===== src/rtl/adder_rr_scheduler_if.sv =====
// Bus bundle for the shared-adder scheduler: request/operand inputs,
// one-hot grant, and the valid/ready result port with status.
interface adder_rr_scheduler_if #(
  parameter int NUM_REQ = 4,
  parameter int WIDTH   = 8,
  parameter int ID_W    = 2,
  parameter int CNT_W   = 16
);
  logic [NUM_REQ-1:0]       req;
  logic [NUM_REQ*WIDTH-1:0] a_in;
  logic [NUM_REQ*WIDTH-1:0] b_in;
  logic [NUM_REQ-1:0]       gnt;
  logic [WIDTH:0]           y;
  logic [ID_W-1:0]          y_id;
  logic                     y_valid;
  logic                     y_ready;
  logic                     busy;
  logic [CNT_W-1:0]         op_count;

  // Requester/consumer side
  modport master (
    output req, a_in, b_in, y_ready,
    input  gnt, y, y_id, y_valid, busy, op_count
  );

  // Scheduler side
  modport slave (
    input  req, a_in, b_in, y_ready,
    output gnt, y, y_id, y_valid, busy, op_count
  );
endinterface


===== src/rtl/adder_rr_scheduler.sv =====
// One WIDTH-bit adder shared by NUM_REQ requesters under round-robin grant.
// IDLE grants and latches operands, CALC registers the sum, OUT holds the
// result until the consumer accepts it. Counts completed handshakes.
module adder_rr_scheduler #(
  parameter int NUM_REQ = 4,
  parameter int WIDTH   = 8,
  parameter int ID_W    = 2,
  parameter int CNT_W   = 16
) (
  input logic                clk,
  input logic                rst,
  adder_rr_scheduler_if.slave bus
);

  localparam logic [1:0] IDLE = 2'd0;
  localparam logic [1:0] CALC = 2'd1;
  localparam logic [1:0] OUT  = 2'd2;

  logic [1:0]         state_q, state_d;
  logic [ID_W-1:0]    ptr_q, ptr_d;
  logic [ID_W-1:0]    id_q, id_d;
  logic [WIDTH-1:0]   op_a_q, op_a_d;
  logic [WIDTH-1:0]   op_b_q, op_b_d;
  logic [WIDTH:0]     y_q, y_d;
  logic [ID_W-1:0]    y_id_q, y_id_d;
  logic               y_valid_q, y_valid_d;
  logic [CNT_W-1:0]   cnt_q, cnt_d;

  logic [ID_W-1:0]    win_idx;
  logic               win_found;
  logic [ID_W:0]      cand;
  logic [NUM_REQ-1:0] gnt;

  // Round-robin search: first asserted request at or after the pointer, wrapping
  always_comb begin
    win_idx   = '0;
    win_found = 1'b0;
    cand      = '0;
    for (int unsigned i = 0; i < NUM_REQ; i++) begin
      cand = {1'b0, ptr_q} + (ID_W+1)'(i);
      if (cand >= (ID_W+1)'(NUM_REQ)) cand = cand - (ID_W+1)'(NUM_REQ);
      if (!win_found && bus.req[cand]) begin
        win_found = 1'b1;
        win_idx   = cand[ID_W-1:0];
      end
    end
  end

  // Grant pulse only while idle
  always_comb begin
    gnt = '0;
    if (state_q == IDLE && win_found) gnt[win_idx] = 1'b1;
  end

  // Next-state and datapath update for the three-phase transaction
  always_comb begin
    state_d   = state_q;
    ptr_d     = ptr_q;
    id_d      = id_q;
    op_a_d    = op_a_q;
    op_b_d    = op_b_q;
    y_d       = y_q;
    y_id_d    = y_id_q;
    y_valid_d = y_valid_q;
    cnt_d     = cnt_q;
    case (state_q)
      IDLE: begin
        if (win_found) begin
          op_a_d  = bus.a_in[win_idx*WIDTH +: WIDTH];
          op_b_d  = bus.b_in[win_idx*WIDTH +: WIDTH];
          id_d    = win_idx;
          ptr_d   = (win_idx == ID_W'(NUM_REQ-1)) ? '0 : win_idx + ID_W'(1);
          state_d = CALC;
        end
      end
      CALC: begin
        y_d       = {1'b0, op_a_q} + {1'b0, op_b_q};
        y_id_d    = id_q;
        y_valid_d = 1'b1;
        state_d   = OUT;
      end
      OUT: begin
        if (y_valid_q && bus.y_ready) begin
          y_valid_d = 1'b0;
          if (cnt_q != '1) cnt_d = cnt_q + CNT_W'(1);
          state_d   = IDLE;
        end
      end
      default: state_d = IDLE;
    endcase
  end

  // State registers with synchronous reset
  always_ff @(posedge clk) begin
    if (rst) begin
      state_q   <= IDLE;
      ptr_q     <= '0;
      id_q      <= '0;
      op_a_q    <= '0;
      op_b_q    <= '0;
      y_q       <= '0;
      y_id_q    <= '0;
      y_valid_q <= 1'b0;
      cnt_q     <= '0;
    end else begin
      state_q   <= state_d;
      ptr_q     <= ptr_d;
      id_q      <= id_d;
      op_a_q    <= op_a_d;
      op_b_q    <= op_b_d;
      y_q       <= y_d;
      y_id_q    <= y_id_d;
      y_valid_q <= y_valid_d;
      cnt_q     <= cnt_d;
    end
  end

  assign bus.gnt      = gnt;
  assign bus.y        = y_q;
  assign bus.y_id     = y_id_q;
  assign bus.y_valid  = y_valid_q;
  assign bus.busy     = (state_q != IDLE);
  assign bus.op_count = cnt_q;

endmodule


===== src/flat_wrapper.sv =====
// flat-port wrapper written by rule: the top's interface ports become plain ports
module adder_rr_scheduler_flat 
#(
  parameter int NUM_REQ = 4,
  parameter int WIDTH   = 8,
  parameter int ID_W    = 2,
  parameter int CNT_W   = 16
)
  (clk, rst, bus_req, bus_a_in, bus_b_in, bus_y_ready, bus_gnt, bus_y, bus_y_id, bus_y_valid, bus_busy, bus_op_count);
  adder_rr_scheduler_if #(.NUM_REQ(NUM_REQ), .WIDTH(WIDTH), .ID_W(ID_W), .CNT_W(CNT_W)) bus_i ();
  input logic clk;
  input logic rst;
  input wire logic [$bits(bus_i.req)-1:0] bus_req;
  input wire logic [$bits(bus_i.a_in)-1:0] bus_a_in;
  input wire logic [$bits(bus_i.b_in)-1:0] bus_b_in;
  input wire logic [$bits(bus_i.y_ready)-1:0] bus_y_ready;
  output wire logic [$bits(bus_i.gnt)-1:0] bus_gnt;
  output wire logic [$bits(bus_i.y)-1:0] bus_y;
  output wire logic [$bits(bus_i.y_id)-1:0] bus_y_id;
  output wire logic [$bits(bus_i.y_valid)-1:0] bus_y_valid;
  output wire logic [$bits(bus_i.busy)-1:0] bus_busy;
  output wire logic [$bits(bus_i.op_count)-1:0] bus_op_count;
  assign bus_i.req = bus_req;
  assign bus_i.a_in = bus_a_in;
  assign bus_i.b_in = bus_b_in;
  assign bus_i.y_ready = bus_y_ready;
  assign bus_gnt = bus_i.gnt;
  assign bus_y = bus_i.y;
  assign bus_y_id = bus_i.y_id;
  assign bus_y_valid = bus_i.y_valid;
  assign bus_busy = bus_i.busy;
  assign bus_op_count = bus_i.op_count;
  adder_rr_scheduler #(.NUM_REQ(NUM_REQ), .WIDTH(WIDTH), .ID_W(ID_W), .CNT_W(CNT_W)) u_core (.clk(clk), .rst(rst), .bus(bus_i));
endmodule

===== config.mk =====
export PLATFORM = asap7
export DESIGN_NAME = adder_rr_scheduler_flat
export DESIGN_NICKNAME = d
export VERILOG_FILES = /design/src/rtl/adder_rr_scheduler_if.sv /design/src/rtl/adder_rr_scheduler.sv /design/src/flat_wrapper.sv
export SDC_FILE = /design/constraint.sdc
export NUM_CORES = 1
export LEC_CHECK = 0
export ABC_AREA = 1
export BUFFER_PORTS_ARGS = -buffer_cell BUFx4_ASAP7_75t_R
export CAP_MARGIN = 20
export CORE_AREA = 2 2 11 13.4
export CORNER = TC
export CTS_BUF_LIST = BUFx8_ASAP7_75t_R
export DETAILED_ROUTE_END_ITERATION = 12
export DIE_AREA = 0 0 13 15.4
export PLACE_DENSITY = 0.85
export SLEW_MARGIN = 20
export SYNTH_ARGS = -nofsm -noshare
export SYNTH_HDL_FRONTEND = slang
export SYNTH_SLANG_ARGS = --single-unit

===== constraint.sdc =====
# times in ps, capacitances in fF
create_clock -name clk -period 520 [get_ports clk]
set_input_delay 26 -clock clk [delete_from_list [all_inputs] [get_ports clk]]
set_output_delay 26 -clock clk [all_outputs]
set_load 1 [all_outputs]

===== asap7_excerpts/config.mk =====
# Excerpt of asap7/config.mk
# The design's config.mk overrides what is set with ?=.
export DONT_USE_CELLS          = *x1p*_ASAP7* *xp*_ASAP7*
export DONT_USE_CELLS          += SDF* ICG*
export IO_PLACER_H             ?= M4
export IO_PLACER_V             ?= M5
export PLACE_DENSITY ?= 0.60
export MIN_ROUTING_LAYER       ?= M2
export MIN_CLK_ROUTING_LAYER   ?= M4
export MAX_ROUTING_LAYER       ?= M7

===== asap7_excerpts/tech.lef =====
# Excerpt of asap7/lef/asap7_tech_1x_201209.lef
LAYER M2
  TYPE ROUTING ;
  DIRECTION HORIZONTAL ;
  WIDTH 0.018 ;
  PITCH 0.045 0.036 ;
END M2
LAYER M3
  TYPE ROUTING ;
  DIRECTION VERTICAL ;
  PITCH 0.036 ;
  WIDTH 0.018 ;
END M3
LAYER M4
  TYPE ROUTING ;
  DIRECTION HORIZONTAL ;
  PITCH 0.048 ;
  WIDTH 0.024 ;
END M4
LAYER M5
  TYPE ROUTING ;
  DIRECTION VERTICAL ;
  PITCH 0.048 ;
  WIDTH 0.024 ;
END M5
LAYER M6
  TYPE ROUTING ;
  DIRECTION HORIZONTAL ;
  PITCH 0.064 ;
  WIDTH 0.032 ;
END M6
LAYER M7
  TYPE ROUTING ;
  DIRECTION VERTICAL ;
  PITCH 0.064 ;
  WIDTH 0.032 ;
  TYPE ROUTING ;
  DIRECTION VERTICAL ;
END M7
# Excerpt of asap7/lef/asap7sc7p5t_28_R_1x_220121a.lef
SITE asap7sc7p5t
  CLASS CORE ;
  SIZE 0.054 BY 0.270 ;
END asap7sc7p5t

===== asap7_excerpts/setRC.tcl =====
# Excerpt of asap7/setRC.tcl
# kohm/um and fF/um, for estimates until the routed wires are extracted.
set_layer_rc -layer M2 -resistance 4.62311E-02 -capacitance 1.84542E-01
set_layer_rc -layer M3 -resistance 3.63251E-02 -capacitance 1.53955E-01
set_layer_rc -layer M4 -resistance 2.03083E-02 -capacitance 1.89434E-01
set_layer_rc -layer M5 -resistance 1.93005E-02 -capacitance 1.71593E-01
set_layer_rc -layer M6 -resistance 1.18619E-02 -capacitance 1.76146E-01
set_layer_rc -layer M7 -resistance 1.25311E-02 -capacitance 1.47030E-01
set_wire_rc -signal -resistance 3.23151E-02 -capacitance 1.73323E-01
set_wire_rc -clock -resistance 5.13971E-02 -capacitance 1.44549E-01

===== asap7_excerpts/cells.lib =====
/* Excerpt of the cell library that the flow read, with its values unchanged. Cells: for some kinds
   of gate, the type with the most total area after synthesis of run 1. It also covers part of the
   worst setup path after synthesis of run 1. Some of that path's arcs have their delay table, with
   only the index points near the path's slews and loads. Units and nominal conditions, the same in
   each file, are given once. Everything else is left out. */
/* asap7/lib/NLDM/asap7sc7p5t_AO_RVT_TT_nldm_211120.lib.gz */
library (asap7sc7p5t_AO_RVT_TT_nldm_211120) {
  delay_model : table_lookup;
  capacitive_load_unit (1,ff);
  leakage_power_unit : "1pW";
  time_unit : "1ps";
  voltage_unit : "1V";
  input_threshold_pct_fall : 50;
  input_threshold_pct_rise : 50;
  nom_temperature : 25;
  nom_voltage : 0.7;
  output_threshold_pct_fall : 50;
  output_threshold_pct_rise : 50;
  slew_lower_threshold_pct_fall : 10;
  slew_lower_threshold_pct_rise : 10;
  slew_upper_threshold_pct_fall : 90;
  slew_upper_threshold_pct_rise : 90;
  operating_conditions (PVT_0P7V_25C) {
    process : 1;
    temperature : 25;
    voltage : 0.7;
  }
  lu_table_template (delay_template_7x7_x1) {
    variable_1 : input_net_transition;
    variable_2 : total_output_net_capacitance;
  }
  cell (AOI21x1_ASAP7_75t_R) {
    area : 0.11664;
    leakage_power () {
      value : 126.959;
    }
    pin (Y) {
      direction : output;
      function : "(!A1 * !B) + (!A2 * !B)";
      timing () {
        related_pin : "A2";
        timing_sense : negative_unate;
        timing_type : combinational;
        cell_rise (delay_template_7x7_x1) {
          index_1 ("5, 10, 20, 40");
          index_2 ("0.36, 0.72, 1.44");
          values ( \
            "8.81627, 10.2534, 13.0825", \
            "10.205, 11.6247, 14.4887", \
            "12.4691, 14.1163, 17.1697", \
            "15.6743, 17.6764, 21.3561" \
          );
        }
      }
    }
    pin (A1) {
      direction : input;
      capacitance : 1.11252;
    }
    pin (A2) {
      direction : input;
      capacitance : 0.963289;
    }
    pin (B) {
      direction : input;
      capacitance : 1.13437;
    }
  }
}
/* asap7/lib/NLDM/asap7sc7p5t_OA_RVT_TT_nldm_211120.lib.gz */
library (asap7sc7p5t_OA_RVT_TT_nldm_211120) {
  lu_table_template (delay_template_7x7_x1) {
    variable_1 : input_net_transition;
    variable_2 : total_output_net_capacitance;
  }
  cell (OAI21x1_ASAP7_75t_R) {
    area : 0.11664;
    leakage_power () {
      value : 140.085;
    }
    pin (Y) {
      direction : output;
      function : "(!A1 * !A2) + (!B)";
      timing () {
        related_pin : "A1";
        timing_sense : negative_unate;
        timing_type : combinational;
        cell_fall (delay_template_7x7_x1) {
          index_1 ("5, 10, 20");
          index_2 ("0.72, 1.44");
          values ( \
            "7.64595, 9.78613", \
            "8.78214, 10.9496", \
            "10.4612, 12.9974" \
          );
        }
      }
    }
    pin (A1) {
      direction : input;
      capacitance : 1.1124;
    }
    pin (A2) {
      direction : input;
      capacitance : 0.952497;
    }
    pin (B) {
      direction : input;
      capacitance : 1.25069;
    }
  }
}
/* asap7/lib/NLDM/asap7sc7p5t_SEQ_RVT_TT_nldm_220123.lib */
library (asap7sc7p5t_SEQ_RVT_TT_nldm_220123) {
  cell (DFFHQNx1_ASAP7_75t_R) {
    area : 0.2916;
    leakage_power () {
      value : 229.737;
    }
    pin (QN) {
      direction : output;
      function : "IQN";
    }
    pin (CLK) {
      direction : input;
      capacitance : 0.474736;
    }
    pin (D) {
      direction : input;
      capacitance : 0.558822;
    }
    ff (IQN,IQNN) {
      clocked_on : "CLK";
      next_state : "!D";
    }
  }
}
/* asap7/lib/NLDM/asap7sc7p5t_SIMPLE_RVT_TT_nldm_211120.lib.gz */
library (asap7sc7p5t_SIMPLE_RVT_TT_nldm_211120) {
  lu_table_template (delay_template_7x7_x1) {
    variable_1 : input_net_transition;
    variable_2 : total_output_net_capacitance;
  }
  cell (AND2x4_ASAP7_75t_R) {
    area : 0.1458;
    pin (Y) {
      direction : output;
      function : "(A * B)";
      timing () {
        related_pin : "A";
        timing_sense : positive_unate;
        timing_type : combinational;
        cell_fall (delay_template_7x7_x1) {
          index_1 ("5, 10, 20, 40");
          index_2 ("2.88, 5.76");
          values ( \
            "19.2919, 22.3736", \
            "21.0385, 24.1266", \
            "24.7494, 27.8549", \
            "31.4456, 34.5488" \
          );
        }
      }
    }
    pin (A) {
      direction : input;
      capacitance : 1.02282;
    }
    pin (B) {
      direction : input;
      capacitance : 0.986417;
    }
  }
  cell (NAND3x1_ASAP7_75t_R) {
    area : 0.16038;
    pin (Y) {
      direction : output;
      function : "(!A) + (!B) + (!C)";
      timing () {
        related_pin : "A";
        timing_sense : negative_unate;
        timing_type : combinational;
        cell_fall (delay_template_7x7_x1) {
          index_1 ("10, 20, 40");
          index_2 ("0.72, 1.44");
          values ( \
            "8.51117, 10.5822", \
            "10.548, 13.2876", \
            "13.0771, 16.8545" \
          );
        }
      }
    }
    pin (A) {
      direction : input;
      capacitance : 1.29358;
    }
    pin (B) {
      direction : input;
      capacitance : 1.26033;
    }
    pin (C) {
      direction : input;
      capacitance : 1.208;
    }
  }
}

## Cells and area after synthesis of run 1, for the excerpt's cell types

Instances and area:

| library cell | number | total area (um^2) |
|---|---|---|
| DFFHQNx1 | 50 | 14.580 |
| AOI21x1 | 65 | 7.582 |
| OAI21x1 | 57 | 6.648 |
| NAND3x1 | 34 | 5.453 |
| AND2x4 | 1 | 0.146 |
| types not in the excerpt (29) | 284 | 26.127 |
| all cells | 491 | 60.536 |

## Worst setup path after synthesis of run 1, arc by arc

No wires, ideal clock.

| start of the path | value |
|---|---|
| kind | register to register |
| clock arrival at the launching flip-flop | 0.0 ps |

Arcs:

| library cell | arc | transitions | input transition (ps) | output load (fF) | arc delay (ps) | output arrival (ps) |
|---|---|---|---|---|---|---|
| DFFHQNx1 | CLK->QN | rise->fall | 0.0 | 1.20 | 47.2 | 47.2 |
| BUFx6f | A->Y | fall->fall | 22.9 | 9.37 | 26.7 | 73.9 |
| BUFx12f | A->Y | fall->fall | 15.5 | 11.19 | 22.3 | 96.2 |
| AND2x4 | A->Y | fall->fall | 12.1 | 2.10 | 21.0 | 117.2 |
| OAI21x1 | A1->Y | fall->rise | 8.5 | 3.30 | 21.6 | 138.7 |
| NAND2x2 | B->Y | rise->fall | 36.6 | 6.95 | 24.3 | 163.1 |
| INVx3 | A->Y | fall->rise | 30.5 | 2.04 | 12.9 | 176.0 |
| NAND2x2 | B->Y | rise->fall | 14.3 | 2.86 | 11.6 | 187.6 |
| NAND2x2 | A->Y | fall->rise | 14.2 | 10.17 | 31.2 | 218.8 |
| BUFx12f | A->Y | rise->rise | 51.7 | 12.92 | 30.3 | 249.1 |
| NAND3x1 | A->Y | rise->fall | 16.3 | 0.96 | 10.6 | 259.7 |
| AOI21x1 | A2->Y | fall->rise | 16.1 | 1.11 | 14.8 | 274.5 |
| OAI21x1 | A1->Y | rise->fall | 18.7 | 0.96 | 11.1 | 285.6 |
| AOI21x1 | A2->Y | fall->rise | 17.0 | 0.56 | 12.7 | 298.3 |

| end of the path | value |
|---|---|
| arrival time | 298.3 ps |
| data required time | 498.4 ps |
| path slack | 200.2 ps |

==> qor.yml, run 1 <==
grt_pass1_vias: 4160
fin_skew_ps: 3.54
grt_util_all_layers_pct: 7.32
clock-root-buffer: "BUFx8_ASAP7_75t_R"
synth_common_cells: "AOI21x1_ASAP7_75t_R (65), INVx1_ASAP7_75t_R (57), OAI21x1_ASAP7_75t_R (57), DFFHQNx1_ASAP7_75t_R (50), NAND2x1_ASAP7_75t_R (38)"
total_leakage_power_nw: 62.8
h-tree-depth: 2
synthCells: 491
endpoint_type_of_the_worst_setup_path: "output pin"
grt_pass1_wl_um: 2000
rsz0062_at_grt: "no"
power.ir.vdd_worst_v: 0.00650
initial_core_util_pct: 61.4
achievable_freq_mhz: 2020
core_region_um2: 98.6
die_height_um: 15.4
cts_hold_buf: 0
worstPathMaxFanout: 33
detail_route.drc_violations: 0
synthesis.area_um2: 60.5
die_w_um: 13
holdPathStages: 3
gp_congestion: 0.558
mapped_nets: 563
top_level_ports: 104
ys_top_cells_by_area: "DFFHQNx1_ASAP7_75t_R (24%), AOI21x1_ASAP7_75t_R (13%), OAI21x1_ASAP7_75t_R (11%)"
switching_share_pct: 50.8
areaGrowthSynthToFinish_pct: 18.0
gr-total-overflow: 0
fin_crit_ps: 494
ys_types: 34
routed-via-count: 4301
worstSetupStartpointType: "flip-flop"
route.detailed.wl_per_inst_um: 1.79
clk_path_buf_depth: 2
total_switching_power_w: 0.000499
placement_rows: 41
postSynthAreaPerCell_um2: 0.123
synth_adder_area_share_pct: 0.337
final_layout_size_suffix_gt1_share_pct: 35.1
slew_headroom_pct: 50.5
seqPwrFrac_pct: 20.7
critical_path_arrival_ps: 468
synthMostInstantiatedCell: "AOI21x1_ASAP7_75t_R"
path_category_of_the_worst_min_delay_check: "input port to flip-flop"
clkTransAtPathRegs_ps: 19
final.fill_count: 536
route.m3.wl_um: 549
internal_power_w: 0.000484
wl_m4_um: 142
utilization_pct: 72.4
tns_ps: 0
antenna_cells: 0
maximum_number_of_pins_on_one_net_before_global_route_repair: 34
ys_seq_area_share_pct: 24.1
result_of_the_run: "finished clean"
combinational_cell_fraction_of_total_power_pct: 72.0
via_per_inst: 6.51
timing.hold.ws_ps: 12.5
tritoncts.num_buffers: 5
worstMarginPinSlew_ps: 158
fp.dieArea_um2: 200
dp_hpwl_um: 1000
cts_resized: 0
post-layout-total-power_w: 0.000984
postRouteAntennaNets: 0
yosys.area_share.xor_xnor_pct: 2.94
setup_viol: 0
timing.final.crit_share_pct: 95.1
nNetsFinal: 650
clock_tree_from_tritoncts: "done"
combinational_family_with_the_most_area_after_synthesis: "compound AO/OA/AOI/OAI gates"
port_buffer_count: 103
cts_setup_buffers: 0
wirelength_m2_um: 434
drt_first_pass_iters: 3
synth-seq-cells: 50
crit_required_ps: 494
yosys.area.top_type_share_pct: 24.1
final_hold_viol_count: 0
detail_route.iter0.violations: 64
clock_sinks: 50
compound_gate_fraction_of_synth_area_pct: 32.3
synth_async_sr_flop_share_pct: 0
synth_simple_gate_area_share_pct: 29.1
drt_wl_total_um: 1190
drv_slew: 0
clock_latency_ps: 50
synth_top_flop_cell: "DFFHQNx1_ASAP7_75t_R"
reg2regPathDepth: 10
synth_area_leader_cell: "DFFHQNx1_ASAP7_75t_R"
synth_warn: 1
power_density_nw_per_um2: 13800
cap_violations: 0
criticalPathCategory: "flip-flop to output pin"
pwr-share-clk_pct: 7.3
[worst max-delay path: stages (launching register included)]
cell                  delay [ps]
DFFHQNx1_ASAP7_75t_R         109
BUFx3_ASAP7_75t_R             47
AND2x2_ASAP7_75t_R            27
OAI21x1_ASAP7_75t_R           20
NAND3x1_ASAP7_75t_R           43
NAND2x2_ASAP7_75t_R           18
INVx4_ASAP7_75t_R             45
NOR2x2_ASAP7_75t_R            32
NAND2x2_ASAP7_75t_R           23
NOR2x2_ASAP7_75t_R            18
BUFx4_ASAP7_75t_R             32
[power groups by stage]
stage	Sequential (W)	Clock (W)	Combinational (W)
after floorplan	0.000200	0	0.000703
after global placement	0.000208	0	0.000706
after detailed placement	0.000209	0	0.000712
after CTS	0.000204	0.0000732	0.000713
after global routing	0.000206	0.0000767	0.000747
final	0.000203	0.0000720	0.000708
[cells in the final DEF (no fill, tap or decap), types with 3 or more instances in the layout]
cell type	netlist	routed
OA211x2_ASAP7_75t_R	6	6
XNOR2x2_ASAP7_75t_R	4	4
BUFx3_ASAP7_75t_R	4	6
BUFx4_ASAP7_75t_R	0	103
NOR2x2_ASAP7_75t_R	6	6
AO21x1_ASAP7_75t_R	18	18
AOI21x1_ASAP7_75t_R	65	65
BUFx8_ASAP7_75t_R	0	5
OR2x2_ASAP7_75t_R	10	10
AOI211x1_ASAP7_75t_R	3	3
NAND2x1_ASAP7_75t_R	38	38
OA21x2_ASAP7_75t_R	25	25
BUFx6f_ASAP7_75t_R	6	3
AND2x2_ASAP7_75t_R	17	17
NAND2x2_ASAP7_75t_R	5	5
XOR2x2_ASAP7_75t_R	6	6
AND3x1_ASAP7_75t_R	11	11
INVx1_ASAP7_75t_R	57	57
OAI21x1_ASAP7_75t_R	57	57
NOR2x1_ASAP7_75t_R	33	33
NAND3x1_ASAP7_75t_R	34	34
DFFHQNx1_ASAP7_75t_R	50	50
[worst paths after layout]
| check | start | end | slack (ps) |
|---|---|---|---|
| worst max-delay path | u_core.ptr_q[0] | bus_gnt[1] | 26 |
| worst min-delay path | bus_y_ready | u_core.state_q[1] | 13 |
| worst max register to register | u_core.ptr_q[0] | u_core.op_b_q[1] | 80 |
| worst min register to register | u_core.bus.y[1] | u_core.bus.y[1] | 54 |
[sequential cells by signal, summed over array words and instances, names as in the netlist]
register and cells:
u_core.bus.op_count 16, u_core.bus.y 9, u_core.op_a_q 8, u_core.op_b_q 8, u_core.bus.y_id 2, u_core.id_q 2
u_core.ptr_q 2, u_core.state_q 2, u_core.bus.y_valid 1
[per-layer routing]
| metal | up-vias | share of wire (%) | track usage (%) |
|---|---|---|---|
| M7 | - | 0 | 0 |
| M1 | 1793 | - | - |
| M6 | 0 | 0 | 0 |
| M4 | 52 | 12 | 3.61 |
| M3 | 223 | 46 | 13.8 |
| M2 | 2231 | 37 | 15.9 |
| M5 | 2 | 5.1 | 2.64 |
[logic make-up after synthesis]
family	count (synthesis)
compound gates	174
simple gates	163
buf+inv	92
flops	50
xor+xnor	11
fa+ha+maj	1
[final cells by class]
cell class	count	area [µm²]	area share, %
clock buffer	5	0.875	1.22
timing repair buffer	112	11.5	16.1
tap	82	2.39	3.35
clock inverter	3	0.190	0.265
inverter	60	2.74	3.84
multi-input combinational	349	39.2	54.8
sequential	50	14.6	20.4
[metrics by stage]
| stage | std cells | worst slack [ps] | cell area [µm²] |
|---|---|---|---|
| after global placement | 653 | 81.7 | 70.4 |
| after global routing | 661 | 6.36 | 71.4 |
| after floorplan | 491 | 200 | 60.5 |
| after CTS | 661 | 22.0 | 71.4 |
| final | 661 | 25.6 | 71.4 |
| after detailed placement | 653 | 77.7 | 70.4 |
No activity file was read; power rests on OpenSTA's default activity.
==> run 2, diff against run 1 <==
--- a/config.mk
+++ b/config.mk
@@ -6,13 +6,15 @@
 export NUM_CORES = 1
 export LEC_CHECK = 0
 export ABC_AREA = 1
-export BUFFER_PORTS_ARGS = -buffer_cell BUFx4_ASAP7_75t_R
 export CAP_MARGIN = 20
-export CORE_AREA = 2 2 11 13.4
+export CELL_PAD_IN_SITES_DETAIL_PLACEMENT = 1
+export CELL_PAD_IN_SITES_GLOBAL_PLACEMENT = 2
+export CORE_AREA = 1 1 11.6 14.5
 export CORNER = TC
 export CTS_BUF_LIST = BUFx8_ASAP7_75t_R
 export DETAILED_ROUTE_END_ITERATION = 12
-export DIE_AREA = 0 0 13 15.4
+export DIE_AREA = 0 0 12.6 15.5
+export DONT_BUFFER_PORTS = 1
 export PLACE_DENSITY = 0.85
 export SLEW_MARGIN = 20
 export SYNTH_ARGS = -nofsm -noshare
==> qor.yml, run 2 (synthesis results as in run 1) <==
die_w_um: 12.6
detail_route.drc_violations: 0
drv_slew: 0
clk_path_buf_depth: 2
cp-startpoint: "u_core.ptr_q[0]"
timing.final.crit_share_pct: 88.2
fin_skew_ps: 3.58
detailedPlace.worstSlack_ps: 109
worst_path_max_delay_cell: "DFFHQNx1_ASAP7_75t_R"
fp.dieArea_um2: 195
most-common-layout-cells: "AOI21x1_ASAP7_75t_R (65), INVx1_ASAP7_75t_R (57), OAI21x1_ASAP7_75t_R (57)"
final.fill_count: 921
cts_resized: 0
seq_area_um2: 14.6
port_buffer_count: 0
path_category_of_the_worst_min_delay_check: "input port to flip-flop"
via_per_inst: 6.65
clock_sinks: 50
top_level_ports: 104
failed_checks: "hold timing"
flip_flop_count_of_the_largest_register_after_layout: 16
core_region_um2: 139
achievable_freq_mhz: 2180
power.ir.vdd_worst_v: 0.00577
h-tree-depth: 2
post-layout-total-power_w: 0.000993
die_height_um: 15.5
cp_num_buf_inv: 4
cap_violations: 0
clkTransAtPathRegs_ps: 21
areaGrowthSynthToFinish_pct: 5.61
layout_commonest_cell: "AOI21x1_ASAP7_75t_R"
worstMarginPinSlew_ps: 191
gp_congestion: 0.534
clock_tree_from_tritoncts: "done"
route.detailed.wl_per_inst_um: 1.94
endpoint_type_of_the_worst_setup_path: "output pin"
postRouteAntennaNets: 0
critical_path_arrival_ps: 433
total_leakage_power_nw: 50.6
drt_wl_total_um: 1180
nNetsFinal: 581
setup_viol: 0
tns_ps: 0
grt_pass1_vias: 4098
initial_core_util_pct: 43.5
worstPathMaxFanout: 33
routed-via-count: 4045
worst_hold_startpoint: "bus_b_in[1]"
timing.critical_path.slowest_cell_delay_ps: 51
multi_input_comb_area_um2: 39.2
timing.final.ws_setup_ps: 61.4
criticalPathCategory: "flip-flop to output pin"
placement_rows: 49
reg2reg_from: "u_core.ptr_q[0]"
worstSetupStartpointType: "flip-flop"
grt_util_all_layers_pct: 7.64
slew_headroom_pct: 40.3
critical_path.top_delay_family: "simple AND/OR/NAND/NOR gates"
grt_pass1_wl_um: 1980
crit_required_ps: 494
detail_route.iter0.violations: 42
power_density_nw_per_um2: 15500
final_hold_viol_count: 1
timing.hold.ws_ps: -0.126
fin_crit_ps: 459
maximum_number_of_pins_on_one_net_before_global_route_repair: 34
result_of_the_run: "complete, but fails checks"
rsz0062_at_grt: "no"
worstPathCellList: "BUFx3 > INVx4 > NAND2x1 > AOI21x1 > NOR2x2 > AND2x2 > NAND2x2 > INVx4 > NOR2x2 > NAND2x2 > NOR2x2 > BUFx3"
crit_top_cell: "NOR2x2_ASAP7_75t_R"
antenna_cells: 0
drt_first_pass_iters: 4
gr-total-overflow: 0
clock_latency_ps: 51
dp_hpwl_um: 939
clock-root-buffer: "BUFx8_ASAP7_75t_R"
tritoncts.num_buffers: 5
final_layout_size_suffix_gt1_share_pct: 26.3
run 2: changes by cell type in the layout (fill, tap and decap cells not counted), sizes merged:
cell / delta
BUF: -69
run 2: report_power, final:
part / leakage, nW / total, W / internal (W) / switching (W)
sequential: 11.1 / 0.000198 / 0.000175 / 0.0000231
combinational: 37.9 / 0.000716 / 0.000271 / 0.000445
clock: 1.58 / 0.0000788 / 0.0000365 / 0.0000423
run 2: layout make-up:
type                            instances  share of cell area [%]
Clock inverter                          3                   0.479
Sequential cell                        50                    22.8
Inverter                               60                    4.29
Timing Repair Buffer                   43                    5.31
Multi-Input combinational cell        349                    61.3
Clock buffer                            5                    1.37
Tap cell                               98                    4.47
run 2: path summary, 6_finish.rpt:
path	depth (start not counted)	slack [ps]	end
max	12	61	bus_gnt[1]
max reg2reg	13	81	u_core.op_b_q[6]
min reg2reg	1	54	u_core.bus.y[1]
min	4	-0.1	u_core.op_b_q[1]
run 2: metrics by stage:
step                utilization, %  std cells  hold WS [ps]  instance area (µm²)
floorplan                        -        491          41.6                 60.5
CTS                           45.9        608         0.386                 63.9
global route                  45.9        608          3.07                 63.9
detailed placement            43.3        567          27.2                 60.3
finish                        45.9        608        -0.126                 63.9
global placement              43.3        567          25.8                 60.3
run 2: timing repair:
item,in CTS,in global routing
setup buffers,0,0
hold endpoints to repair,29,0
hold buffers,33,0
run 2: worst reg2reg max path: stages (launching register included):
cell and delay, ps:
DFFHQNx1_ASAP7_75t_R 50, BUFx3_ASAP7_75t_R 40, INVx4_ASAP7_75t_R 30, NAND2x1_ASAP7_75t_R 19
AOI21x1_ASAP7_75t_R 27, NOR2x2_ASAP7_75t_R 28, AND2x2_ASAP7_75t_R 30, NAND2x2_ASAP7_75t_R 15
BUFx3_ASAP7_75t_R 74, NAND3x1_ASAP7_75t_R 40, AOI21x1_ASAP7_75t_R 19, OAI21x1_ASAP7_75t_R 12
BUFx2_ASAP7_75t_R 27, AOI21x1_ASAP7_75t_R 12
run 2: routing by layer:
| layer | wire [µm] | track usage, % | vias to the layer above |
|---|---|---|---|
| M7 | 0 | 0 | - |
| M6 | 0 | 0 | 0 |
| M5 | 46 | 2.31 | 0 |
| M4 | 118 | 3.69 | 37 |
| M3 | 576 | 15.6 | 190 |
| M2 | 435 | 15.6 | 2162 |
| M1 | - | - | 1656 |
==> run 3, diff against run 2 <==
--- a/config.mk
+++ b/config.mk
@@ -6,16 +6,16 @@
 export NUM_CORES = 1
 export LEC_CHECK = 0
 export ABC_AREA = 1
+export BUFFER_PORTS_ARGS = -buffer_cell BUFx4_ASAP7_75t_R
 export CAP_MARGIN = 20
 export CELL_PAD_IN_SITES_DETAIL_PLACEMENT = 1
 export CELL_PAD_IN_SITES_GLOBAL_PLACEMENT = 2
-export CORE_AREA = 1 1 11.6 14.5
+export CORE_AREA = 1 1 12.3 15.3
 export CORNER = TC
 export CTS_BUF_LIST = BUFx8_ASAP7_75t_R
 export DETAILED_ROUTE_END_ITERATION = 12
-export DIE_AREA = 0 0 12.6 15.5
-export DONT_BUFFER_PORTS = 1
-export PLACE_DENSITY = 0.85
+export DIE_AREA = 0 0 13.3 16.3
+export PLACE_DENSITY = 0.86
 export SLEW_MARGIN = 20
 export SYNTH_ARGS = -nofsm -noshare
 export SYNTH_HDL_FRONTEND = slang
==> qor.yml, run 3 (synthesis results as in run 1) <==
combinational_cell_fraction_of_total_power_pct: 71.6
final_hold_viol_count: 0
rr_endpoint: "u_core.op_b_q[6]"
placed_area_um2: 71.0
fp.dieArea_um2: 217
pwr-share-clk_pct: 8.2
timing.critical_path.slowest_cell_delay_ps: 104
clock_latency_ps: 50
achievable_freq_mhz: 2010
grt_pass1_wl_um: 2100
internal_power_w: 0.000493
detail_route.iter0.violations: 42
core_region_um2: 158
endpoint_type_of_the_worst_setup_path: "output pin"
final_layout_size_suffix_gt1_share_pct: 35.1
worstSetupStartpointType: "flip-flop"
fin_skew_ps: 2.89
clkTransAtPathRegs_ps: 19
power.ir.vdd_worst_v: 0.00503
clk_path_buf_depth: 2
criticalPathCategory: "flip-flop to output pin"
final.fill_count: 1074
cts_resized: 0
setup_viol: 0
antenna_cells: 0
critical_path.top_delay_family: "buffers and inverters"
power_density_nw_per_um2: 13900
seqPwrFrac_pct: 20.3
dpl.cell_count: 675
cp_num_buf_inv: 3
rsz0062_at_grt: "no"
drt_wl_total_um: 1240
initial_core_util_pct: 38.4
most-common-layout-cells: "BUFx4_ASAP7_75t_R (103), AOI21x1_ASAP7_75t_R (65), INVx1_ASAP7_75t_R (57), OAI21x1_ASAP7_75t_R (57), DFFHQNx1_ASAP7_75t_R (50)"
routed-via-count: 4296
worstPathMaxFanout: 33
die_w_um: 13.3
top_level_ports: 104
switching_share_pct: 50.9
h-tree-depth: 2
path_category_of_the_worst_min_delay_check: "input port to flip-flop"
worst_path_max_delay_cell: "DFFHQNx1_ASAP7_75t_R"
drt_first_pass_iters: 2
via_per_inst: 6.29
cap_violations: 0
wirelength_m2_um: 488
worstMarginPinSlew_ps: 165
clock_tree_from_tritoncts: "done"
flip_flop_count_of_the_largest_register_after_layout: 16
reg2regPathDepth: 11
drv_slew: 0
crit_required_ps: 494
route.m3.wl_um: 611
cp_num_cells: 10
cts_setup_buffers: 0
cts_hold_buf: 0
placement_rows: 52
timing.final.crit_share_pct: 95.8
final_design_area_no_fill_um2: 72.3
nNetsFinal: 650
clock_sinks: 50
reg2reg_from: "u_core.ptr_q[0]"
detail_route.drc_violations: 0
cp-startpoint: "u_core.ptr_q[0]"
fin_crit_ps: 498
reg_to_reg_setup_timing_slack_ps: 77
areaGrowthSynthToFinish_pct: 19.4
layout_commonest_cell: "BUFx4_ASAP7_75t_R"
worst_setup_path_endpoint: "bus_gnt[0]"
maximum_number_of_pins_on_one_net_before_global_route_repair: 34
slew_headroom_pct: 48.3
gr-total-overflow: 0
grt_pass1_vias: 4494
clock-root-buffer: "BUFx8_ASAP7_75t_R"
tns_ps: 0
postRouteAntennaNets: 0
topRoutingLayerUsed: "M5"
tritoncts.num_buffers: 5
port_buffer_count: 103
dp_hpwl_um: 1040
gp_congestion: 0.507
utilization_pct: 45.8
route.detailed.wl_per_inst_um: 1.82
total_leakage_power_nw: 63.1
finalNonFillerCells: 683
worstPathCellList: "INVx4 > NAND2x1 > AOI21x1 > NOR2x2 > AND2x2 > NAND2x2 > BUFx3 > AO21x1 > NOR2x1 > BUFx4"
total_switching_power_w: 0.000511
critical_path_arrival_ps: 472
grt_util_all_layers_pct: 7.32
wl_m4_um: 87
result_of_the_run: "finished clean"
die_height_um: 16.3
## run 3: cell count changes in the layout (fill, tap and decap cells not counted)
cell,previous run,this run
BUFx6f_ASAP7_75t_R,2,3
INVx4_ASAP7_75t_R,3,2
BUFx3_ASAP7_75t_R,8,6
BUFx2_ASAP7_75t_R,33,0
INVx6_ASAP7_75t_R,1,0
BUFx4_ASAP7_75t_R,0,103
BUFx8_ASAP7_75t_R,5,6
INVx5_ASAP7_75t_R,1,2
## run 3: final cells by class
class | count | area [µm²] | area share [%]
clock buffer | 6 | 1.05 | 1.45
multi-input combinational | 349 | 39.2 | 54.2
timing repair buffer | 112 | 11.5 | 15.9
tap | 104 | 3.03 | 4.20
sequential | 50 | 14.6 | 20.2
inverter | 60 | 2.74 | 3.79
clock inverter | 2 | 0.204 | 0.282
## run 3: power groups by stage
stage / logic, W / registers (W) / clock network, W
after global routing: 0.000761 / 0.000206 / 0.0000867
after CTS: 0.000728 / 0.000204 / 0.0000836
final: 0.000719 / 0.000203 / 0.0000819
after global placement: 0.000718 / 0.000208 / 0
after detailed placement: 0.000727 / 0.000209 / 0
after floorplan: 0.000703 / 0.000200 / 0
## run 3: stage by stage
stage / hold WS [ps] / setup WS, ps / total power (W)
5_1_grt: 9.66 / 2.77 / 0.00105
3_3_place_gp: 53.0 / 87.3 / 0.000926
3_5_place_dp: 53.9 / 75.7 / 0.000936
6_report: 10.4 / 22.0 / 0.00100
2_1_floorplan: 41.6 / 200 / 0.000903
4_1_cts: 9.14 / 17.0 / 0.00102
## run 3: worst reg2reg max path: stages (launching register included)
cell and delay [ps]:
DFFHQNx1_ASAP7_75t_R 110, INVx4_ASAP7_75t_R 31, NAND2x1_ASAP7_75t_R 28, AOI21x1_ASAP7_75t_R 22
NOR2x2_ASAP7_75t_R 26, AND2x2_ASAP7_75t_R 30, NAND2x2_ASAP7_75t_R 13, BUFx3_ASAP7_75t_R 57
NAND3x1_ASAP7_75t_R 69, AOI21x1_ASAP7_75t_R 19, OAI21x1_ASAP7_75t_R 17, AOI21x1_ASAP7_75t_R 11
## run 3: how the worst min path moves through the flow
stage                     slack (ps)  depth (start not counted)                 to       startpoint
after global placement            53                          1    u_core.bus.y[1]  u_core.bus.y[1]
after detailed placement          54                          1    u_core.bus.y[1]  u_core.bus.y[1]
after floorplan                   42                          2  u_core.state_q[1]      bus_y_ready
after CTS                          9                          3  u_core.state_q[1]      bus_y_ready
after global routing              10                          3  u_core.state_q[1]      bus_y_ready
final                             10                          3  u_core.state_q[1]      bus_y_ready
## run 3: per-layer routing
layer	track usage, %	vias up
M4	2.26	45
M1	-	1793
M3	15.1	165
M5	2.27	0
M6	0	0
M2	16.0	2293
M7	0	-
